**src/rtl/mem_arbiter.sv**
```systemverilog
// Two-port memory arbiter: core (m0) and debug/loader (m1) share one memory.
// Optional round-robin tie-break via MEM_ARBITER_ROUND_ROBIN_EN.
module mem_arbiter #(
  parameter int MAX_HOLD = 8
) (
  input  logic        clk,
  input  logic        reset,
  input  logic        m0_req,
  input  logic        m0_we,
  input  logic        m0_lock,
  input  logic [31:0] m0_addr,
  input  logic [31:0] m0_wdata,
  output logic        m0_gnt,
  output logic        m0_rvalid,
  output logic [31:0] m0_rdata,
  input  logic        m1_req,
  input  logic        m1_we,
  input  logic        m1_lock,
  input  logic [31:0] m1_addr,
  input  logic [31:0] m1_wdata,
  output logic        m1_gnt,
  output logic        m1_rvalid,
  output logic [31:0] m1_rdata,
  output logic [31:0] mem_a,
  output logic [31:0] mem_wd,
  output logic        mem_we,
  input  logic [31:0] mem_rd
);

  localparam int CW = $clog2(MAX_HOLD + 1);

  typedef enum logic [1:0] {
    IDLE,
    OWN0,
    OWN1
  } state_t;

  state_t          state;
  logic [CW-1:0]   hold_cnt;
  logic            last_port;
  logic            rv0_q;
  logic            rv1_q;
  logic [31:0]     a_q;
  logic [31:0]     wd_q;
  logic            g0;
  logic            g1;
  logic            hit0;
  logic            hit1;
  logic            tie1;

`ifdef MEM_ARBITER_ROUND_ROBIN_EN
  logic            rr_ptr;
  assign tie1 = rr_ptr;
`else
  assign tie1 = 1'b0;
`endif

  // Hold limit reached by the port that won the recent run of grants.
  assign hit0 = !last_port && m1_req &&
                (hold_cnt == CW'(MAX_HOLD));
  assign hit1 = last_port && m0_req &&
                (hold_cnt == CW'(MAX_HOLD));

  // Grant decision from current requests and ownership state.
  always_comb begin
    g0 = 1'b0;
    g1 = 1'b0;
    if (!reset) begin
      case (state)
        IDLE: begin
          if (m0_req && m1_req) begin
            if (hit0)      g1 = 1'b1;
            else if (hit1) g0 = 1'b1;
            else if (tie1) g1 = 1'b1;
            else           g0 = 1'b1;
          end else begin
            g0 = m0_req;
            g1 = m1_req;
          end
        end
        OWN0: begin
          if (m0_req && !hit0) g0 = 1'b1;
          else                 g1 = m1_req;
        end
        OWN1: begin
          if (m1_req && !hit1) g1 = 1'b1;
          else                 g0 = m0_req;
        end
        default: begin
          g0 = 1'b0;
          g1 = 1'b0;
        end
      endcase
    end
  end

  assign m0_gnt = g0;
  assign m1_gnt = g1;

  assign mem_we = (g0 & m0_we) | (g1 & m1_we);
  assign mem_a  = reset ? '0 :
                  g0 ? m0_addr :
                  g1 ? m1_addr : a_q;
  assign mem_wd = reset ? '0 :
                  g0 ? m0_wdata :
                  g1 ? m1_wdata : wd_q;

  assign m0_rvalid = rv0_q & ~reset;
  assign m1_rvalid = rv1_q & ~reset;
  assign m0_rdata  = m0_rvalid ? mem_rd : '0;
  assign m1_rdata  = m1_rvalid ? mem_rd : '0;

  // Ownership FSM, hold counter, read tags and held bus values.
  always_ff @(posedge clk) begin
    if (reset) begin
      state     <= IDLE;
      hold_cnt  <= '0;
      last_port <= 1'b0;
      rv0_q     <= 1'b0;
      rv1_q     <= 1'b0;
      a_q       <= '0;
      wd_q      <= '0;
`ifdef MEM_ARBITER_ROUND_ROBIN_EN
      rr_ptr    <= 1'b0;
`endif
    end else begin
      rv0_q <= g0 & ~m0_we;
      rv1_q <= g1 & ~m1_we;
      if (g0 || g1) begin
        a_q       <= mem_a;
        wd_q      <= mem_wd;
        last_port <= g1;
`ifdef MEM_ARBITER_ROUND_ROBIN_EN
        rr_ptr    <= ~g1;
`endif
      end
      if (g0)
        state <= m0_lock ? OWN0 : IDLE;
      else if (g1)
        state <= m1_lock ? OWN1 : IDLE;
      else
        state <= IDLE;
      if (g0 && m1_req)
        hold_cnt <= !last_port ?
                    hold_cnt + CW'(1) : CW'(1);
      else if (g1 && m0_req)
        hold_cnt <= last_port ?
                    hold_cnt + CW'(1) : CW'(1);
      else
        hold_cnt <= '0;
    end
  end

endmodule

```
**config.mk**
```make
export PLATFORM = ihp-sg13g2
export DESIGN_NAME = mem_arbiter
export DESIGN_NICKNAME = d
export VERILOG_FILES = /design/src/rtl/mem_arbiter.sv
export SDC_FILE = /design/constraint.sdc
export NUM_CORES = 1
export LEC_CHECK = 0
export ABC_AREA = 1
export CAP_MARGIN = 15
export CORE_AREA = 20 20 180 183
export CTS_BUF_LIST = sg13g2_buf_2 sg13g2_buf_4 sg13g2_buf_8
export DETAILED_ROUTE_END_ITERATION = 6
export DIE_AREA = 0 0 200 203
export DONT_BUFFER_PORTS = 1
export PLACE_DENSITY = 0.58
export SYNTH_ARGS = -nofsm -noshare
export SYNTH_HDL_FRONTEND = slang
export SYNTH_SLANG_ARGS = --single-unit
```
**constraint.sdc**
```tcl
create_clock -name clk -period 1.5 [get_ports clk]
set_input_delay 0.075 -clock clk [delete_from_list [all_inputs] [get_ports clk]]
set_output_delay 0.075 -clock clk [all_outputs]
set_load 0.01 [all_outputs]
```
==> flow_summary.toml, run 1 <==
[power]
leakage_nw = 879
ir_drop_mv = 8.44
p_per_area_mw_per_mm2 = 421
p_total_mw = 5.21

[cts]
cts_tree = "done"
h-tree-depth = 4
cts_made_buffers = 17
root_buffer = "buf_8"
path_clk_slew_ps = 30
clock-sinks = 73
cts_max_path_buffers = 2
insertion_delay_ps = 240

[sta]
fin_hold_ws_ps = -11.8
worstMarginPinSlew_ps = 263
finalCriticalPeriod_ps = 1440
fmax_mhz = 695
hold_viol = 3
fin_ws_ps = 61.8
rsz0062_at_grt = "yes"
drv_fanout = 1
finalSetupViolations = 0
slew_violations = 0
skew_ps = 12.2
period_share = 0.959
relSlewSlack = 0.895
setup_tns_ps = 0

[route]
highest_layer = "Metal5"
wl_metal4_um = 702
drt_iter0_markers = 174
drtPass1Iterations = 4
vias = 5010
wl_metal3_um = 12400
drc = 0
antenna_left = 0
routed_wirelength_um = 26300
wl_metal2_um = 13200
viasPerCell = 5.17
wl_per_cell_um = 27.1

[floorplan]
ios = 301
fp.dieH_um = 203
floorplan.initialDensity = 0.396
coreArea_mm2 = 0.0254
die-width_um = 200
num_tap_cells = 0
dieArea_mm2 = 0.0406
fp-row-count = 42

[critical_path]
crit_type = "reg2out"
critPathSlowestCell = "dfrbpq_1"
end_kind = "output pin"
worstPathBufferInverterCount = 2
cp_cell_sequence = "nor2_2, nand3_1, nand2_1, nand2_2, nand2_2, nand2_2, buf_8, buf_8, nand2_1, nor2b_2, nor2b_2"
critPathLaunch = "hold_cnt[2]"
startpoint_type = "flip-flop"
r2r_slack_ps = 200
worstPathArrival_ps = 1360
cp_top_family = "simple AND/OR/NAND/NOR gates"
crit_path_frequent_cell = "nand2_2"
r2r-start = "hold_cnt[2]"
cp.required_ps = 1420
crit_fanout = 8
cpPeakStageDelay_ps = 200

[synthesis]
syn_avg_cell_area_um2 = 12.8
ys_ff_latch = 73
ys_warn_count = 1
yosysSeqAreaShare = 0.356
syn_area_mm2 = 0.0101
ys_types = 26
syn_inst = 788

[outcome]
violations = "negative hold slack, max-fanout violations"
status = "finished with violations"

[global_routing]
grt_usage = 0.0799
antenna_found_initial = 0
overflow = 0
grt_pass1_wl_um = 35500
grt_pass1_vias = 4867
grt_max_degree = 55

[layout]
layout_common_cells = "128 x nor2b_2, 109 x inv_1, 76 x nand2_1"
num_antenna_cells = 0
fin_nets = 1132
final_core_util = 0.487
fin_area_mm2 = 0.0124
layout_commonest_cell = "nor2b_2"
drive_gt1_frac = 0.293
syn_to_final_growth_pct = 23.0
final-instance-count-excl-fill = 969

[placement]
place_inst = 883
numPortBuffers = 0
dpl_worst_slack_ps = 154
hpwl_um = 20600
gp_congestion = 0.555
placed_area_mm2 = 0.0104

[run]
cap_violations = 0

[hold_path]
hp-class = "in2reg"
worstHoldStart = "reset"
==> metal layers <==
layer	vias up	global-route usage
Metal1	2728	-
Metal2	2168	0.189
Metal4	4	0.000322
Metal3	110	0.135
Metal5	-	0.000348
==> what timing repair did <==
action                     CTS  global route
setup endpoints to repair   64            65
pin swaps                    0            10
hold endpoints to repair    15            11
hold buffers                 7             5
setup buffers                8            42
resized for setup           65           133
==> state kept, by name, indices dropped and copies added, names as in the netlist <==
signal / cells
hold_cnt: 4
last_port: 1
rv0_q: 1
state: 2
a_q: 32
wd_q: 32
rv1_q: 1
==> worst paths after layout <==
path / endpoint / depth (start not counted)
worst max-delay path: mem_a[28] / 11
worst min-delay path: a_q[27] / 2
worst max register to register: wd_q[0] / 12
worst min register to register: hold_cnt[3] / 2
==> cell usage after synthesis, drive strengths merged <==
cell,instances,share of area
a21o,1,0.0013
tiehi,1,0.00072
xnor2,1,0.0014
nor2,71,0.052
inv,107,0.059
a21oi,67,0.060
buf,50,0.090
nand2b,2,0.0018
nand2,143,0.12
nand3,70,0.063
nor2b,194,0.19
nand4,1,0.0011
a22oi,1,0.0011
nor3,1,0.00090
o21ai,4,0.0036
dlygate4sd2,1,0.0014
dfrbpq,73,0.36
==> worst reg2reg max path, delay by kind of cell (launching register included) <==
kind / cells / stage delay [ps]
and+or+nand+nor: 9 / 670
DFF: 1 / 200
buffers and inverters: 3 / 310
==> kinds of logic (layout without fill, tap and decap cells) <==
| logic type | Yosys count | in the layout | share of synthesized area |
|---|---|---|---|
| XOR/XNOR | 1 | 1 | 0.00144 |
| buffers and inverters | 158 | 267 | 0.151 |
| AO/OA/AOI/OAI | 73 | 73 | 0.0664 |
| other | 1 | 73 | 0.000722 |
| flip-flops | 73 | 73 | 0.356 |
| AND/OR/NAND/NOR | 482 | 482 | 0.425 |
==> area by class of cell <==
type,instances,area (um^2)
clock inverter,7,38.1
multi-input combinational,556,5430
clock buffer,17,401
timing repair buffer,136,1790
inverter,107,599
sequential,73,3580
fill,1583,13000
tie,73,530
==> power breakdown <==
group          internal (mW)  switching (mW)
Sequential              2.79          0.0281
Combinational          0.512           0.489
Clock                  0.837           0.549
Total                   4.14            1.07
Note: power is estimated with default switching activity, not from simulation.
==> run 2: changes to the inputs <==
- CTS_BUF_LIST: sg13g2_buf_2 sg13g2_buf_4 sg13g2_buf_8 -> sg13g2_buf_4 sg13g2_buf_8
- TNS_END_PERCENT: default -> 20
==> run 2 against run 1 <==
Net effect:
- the run still ends with negative hold slack, max-fanout violations unresolved
- largest cell class unchanged
- maximum frequency decreased by 2.8%
- register-to-register slack got worse by 180 ps
- sequential share of layout area increased by 0.73 points
- global-route usage about the same
- count of clock-buffer cells in the layout unchanged
- combinational power decreased by 5%
- total power decreased by 1.1%
- critical path type is now reg2reg
- clock skew decreased by 0.66 ps
- first-iteration DRC count decreased by 11%
- clock power about the same
==> flow_summary.toml, run 2 (synthesized netlist as in run 1, its figures left out) <==
[outcome]
status = "finished with violations"
violations = "negative hold slack, max-fanout violations"

[floorplan]
floorplan.initialDensity = 0.396
ios = 301
die-width_um = 200
fp.dieH_um = 203
fp-row-count = 42
num_tap_cells = 0
coreArea_mm2 = 0.0254
dieArea_mm2 = 0.0406

[power]
p_per_area_mw_per_mm2 = 427
ir_drop_mv = 9.55
leakage_nw = 894

[sta]
fin_hold_ws_ps = -25.0
skew_ps = 11.6
finalCriticalPeriod_ps = 1480
relSlewSlack = 0.897
drv_fanout = 1
finalSetupViolations = 0
setup_tns_ps = 0
hold_viol = 43
worstMarginPinSlew_ps = 259
slew_violations = 0
fin_ws_ps = 20.7
period_share = 0.986
fmax_mhz = 676
rsz0062_at_grt = "yes"

[global_routing]
antenna_found_initial = 0
grt_max_degree = 55
grt_pass1_wl_um = 35500
grt_usage = 0.0798
overflow = 0
grt_pass1_vias = 4858

[route]
vias = 4884
drc = 0
drtPass1Iterations = 4
viasPerCell = 5.15
wl_metal4_um = 438
wl_per_cell_um = 27.1
wl_metal2_um = 13000
wl_metal3_um = 12200
routed_wirelength_um = 25700
drt_iter0_markers = 154
antenna_left = 0

[run]
cap_violations = 0

[hold_path]
hp-class = "in2reg"
worstHoldStart = "reset"
hold_path_depth = 2
whs_endpoint = "a_q[10]"

[cts]
path_clk_slew_ps = 30
root_buffer = "buf_8"
clock-sinks = 73
cts_made_buffers = 17
h-tree-depth = 4
insertion_delay_ps = 240
cts_tree = "done"
cts_max_path_buffers = 2

[critical_path]
r2r_end = "wd_q[0]"
crit_fanout = 8
r2r_slack_ps = 20
end_kind = "flip-flop"
cp_top_family = "buffers and inverters"
crit_path_frequent_cell = "nand3_1"
worstPathBufferInverterCount = 4
reg2reg_depth = 10
startpoint_type = "flip-flop"
cpPeakStageDelay_ps = 400
cp.required_ps = 1610
r2r-start = "hold_cnt[3]"
cp_cell_sequence = "inv_2, nor2_2, nand3_1, nand3_1, nand2_2, buf_8, buf_4, a21oi_1, dlygate4sd3_1, nor2b_1"
crit_type = "reg2reg"
worstPathArrival_ps = 1590
critPathSlowestCell = "dlygate4sd3_1"

[layout]
reg_top3 = "a_q (32), wd_q (32), hold_cnt (4)"
num_antenna_cells = 0
drive_gt1_frac = 0.277
layout_commonest_cell = "nor2b_2"
fillCellCount = 1594
syn_to_final_growth_pct = 19.9
layout_common_cells = "127 x nor2b_2, 110 x inv_1, 88 x nand2_1"
fin_area_mm2 = 0.0121
fin_nets = 1112

[placement]
placed_area_mm2 = 0.0104
numPortBuffers = 0
dpl_worst_slack_ps = 154
gp_congestion = 0.555
hpwl_um = 20600
run 2: cell type report:
class / count / area, um^2 / area share
clock inverters: 7 / 38.1 / 0.00316
flip-flops and latches: 73 / 3580 / 0.297
multi-input cells: 556 / 5370 / 0.445
tie cells: 73 / 530 / 0.0439
repair buffers: 116 / 1550 / 0.128
inverters: 107 / 597 / 0.0495
clock buffers: 17 / 401 / 0.0332
run 2: per-stage QoR:
| step | util | total power [mW] | instances |
|---|---|---|---|
| after global routing | 0.475 | 5.38 | 949 |
| after detailed placement | 0.409 | 3.57 | 883 |
| after CTS | 0.444 | 5.07 | 920 |
| final | 0.475 | 5.15 | 949 |
| after floorplan | - | 3.49 | 860 |
| after global placement | 0.409 | 3.57 | 883 |
run 2: power breakdown:
group | switching [mW] | internal (mW)
Combinational | 0.470 | 0.479
Clock | 0.547 | 0.837
Sequential | 0.0260 | 2.79
run 2: how the worst max path moves through the flow:
stage                start        end  slack [ps]  cells after the start
6_report       hold_cnt[3]    wd_q[0]          20                     10
5_1_grt        hold_cnt[2]  mem_a[28]        -100                     11
4_1_cts          last_port  mem_a[21]          -8                     11
3_5_place_dp   hold_cnt[0]  mem_a[21]         150                     12
3_3_place_gp     last_port  mem_a[18]         150                     12
2_1_floorplan  hold_cnt[0]   wd_q[12]         420                     12
run 2: repair_timing:
item | in CTS | in global routing
hold endpoints to repair | 15 | 11
endpoints found under the setup margin | 64 | 65
pin swaps | 0 | 9
hold buffers | 7 | 9
resized for setup | 76 | 94
gates cloned | 0 | 0
setup buffers | 6 | 20
run 2: metal layers:
metal	track usage	share of wire
Metal5	0.000348	0.0012
Metal2	0.189	0.51
Metal4	0.000322	0.017
Metal3	0.135	0.48
==> run 3: changes to the inputs <==
- CORE_AREA: 20 20 180 183 -> 18 18 178 181
- DIE_AREA: 0 0 200 203 -> 0 0 196 199
- RECOVER_POWER: default -> 50
- SETUP_SLACK_MARGIN: default -> 0.5
==> run 3 against run 2 <==
Net effect:
- the flow still finishes with violations (negative hold slack, max-fanout violations)
- final cell count grew 1.1%
- non-clock buffer count up 10
- sequential power about the same
- largest power group unchanged
- final area rose by 0.75%
- critical path type is now reg2out
- worst hold slack better by 8.0 ps
- count of clock-buffer cells in the layout stayed put
- setup slack improved by 63 ps
==> flow_summary.toml, run 3 (synthesized netlist as in run 1, its figures left out) <==
[outcome]
status = "finished with violations"
violations = "negative hold slack, max-fanout violations"

[sta]
setup_tns_ps = 0
rsz0062_at_grt = "yes"
period_share = 0.944
fmax_mhz = 706
finalCriticalPeriod_ps = 1420
relSlewSlack = 0.919
hold_viol = 42
finalSetupViolations = 0
worstMarginPinSlew_ps = 202
drv_fanout = 1
skew_ps = 3.14
slew_violations = 0
fin_hold_ws_ps = -17.0

[global_routing]
antenna_found_initial = 0
grt_usage = 0.0847
grt_max_degree = 56
grt_pass1_vias = 5108
overflow = 0
grt_pass1_wl_um = 36900

[route]
wl_metal4_um = 433
highest_layer = "Metal4"
viasPerCell = 5.14
wl_metal2_um = 13000
wl_metal3_um = 11900
wl_per_cell_um = 26.4
drtPass1Iterations = 4
drt_iter0_markers = 238
drc = 0
antenna_left = 0
vias = 4926
routed_wirelength_um = 25300

[cts]
root_buffer = "buf_8"
cts_made_buffers = 17
clock-sinks = 73
cts_max_path_buffers = 2
path_clk_slew_ps = 30
cts_tree = "done"
h-tree-depth = 4
insertion_delay_ps = 230

[hold_path]
worstHoldStart = "reset"
hp-class = "in2reg"

[critical_path]
end_kind = "output pin"
startpoint_type = "flip-flop"
r2r-start = "last_port"
crit_fanout = 5
critPathLaunch = "last_port"
cp.required_ps = 1420
crit_type = "reg2out"
worstPathArrival_ps = 1340

[floorplan]
num_tap_cells = 0
floorplan.initialDensity = 0.397
die-width_um = 196
ios = 301
fp.dieH_um = 199
dieArea_mm2 = 0.0390
fp-row-count = 42
coreArea_mm2 = 0.0253

[layout]
layout_common_cells = "128 x nor2b_2, 109 x inv_1, 73 x tiehi"
fin_nets = 1122
fin_area_mm2 = 0.0122
syn_to_final_growth_pct = 20.8
layout_commonest_cell = "nor2b_2"
drive_gt1_frac = 0.298
ff_latch_area_mm2 = 0.00358
final_core_util = 0.480
multi_input_area_mm2 = 0.00542
reg_top3 = "a_q (32), wd_q (32), hold_cnt (4)"
num_antenna_cells = 0
fillCellCount = 1635

[power]
ir_drop_mv = 5.32
p_total_mw = 5.17
leakage_nw = 872
p_per_area_mw_per_mm2 = 425

[placement]
gp_congestion = 0.620
hpwl_um = 19700
placed_area_mm2 = 0.0103
numPortBuffers = 0

[run]
cap_violations = 0
[run 3: changes by cell type in the layout (fill, tap and decap cells not counted), moves of 3 or more]
cell / before / now
a21oi_1: 62 / 65
a21oi_2: 5 / 2
buf_1: 51 / 62
buf_2: 14 / 19
buf_4: 9 / 13
buf_8: 41 / 35
dlygate4sd3_1: 16 / 10
nand2_1: 88 / 72
nand2_2: 55 / 71
[run 3: area by class of cell]
class / count / share of cell area
multi-input cells: 556 / 0.446
flip-flops and latches: 73 / 0.295
repair buffers: 126 / 0.130
inverters: 107 / 0.0493
clock buffers: 17 / 0.0330
clock inverters: 7 / 0.00314
tie cells: 73 / 0.0436
[run 3: through the flow]
step,cells,setup slack [ps]
after detailed placement,882,111
final,959,83.7
after global placement,882,108
after floorplan,860,423
after global routing,959,-109
after CTS,945,58.6
[run 3: worst paths after layout]
check                endpoint  slack, ps  depth (start not counted)
setup reg to reg      a_q[27]        110                         16
setup / recovery    mem_wd[6]         80                         11
hold reg to reg   hold_cnt[3]        330                          2
hold / removal       wd_q[29]        -20                          2
[run 3: critical path: stages, from the launching register on]
cell      delay (ps)
dfrbpq_2         200
nor2_2            70
nand3_1          100
nand3_1           70
nand2_2           80
nand2_2           50
buf_4            100
buf_4            110
buf_2            100
nand2_1           70
nor2b_2           80
nor2b_2           50
[run 3: power breakdown]
part / internal [mW] / switching (mW)
logic: 0.483 / 0.478
registers: 2.79 / 0.0286
clock network: 0.838 / 0.546
total: 4.11 / 1.05
[run 3: repair_timing]
action                                  4_1_cts  5_1_grt
setup buffers                                30       13
hold endpoints to repair                     13        1
pin swaps                                     8       13
hold buffers                                  9        1
endpoints found under the setup margin      174      183
gates resized for setup                     157       95
[run 3: per-layer routing]
| layer | global-route usage | vias to the layer above |
|---|---|---|
| Metal1 | - | 2703 |
| Metal2 | 0.204 | 2161 |
| Metal3 | 0.141 | 62 |
| Metal4 | 0.00138 | 0 |
| Metal5 | 0 | - |
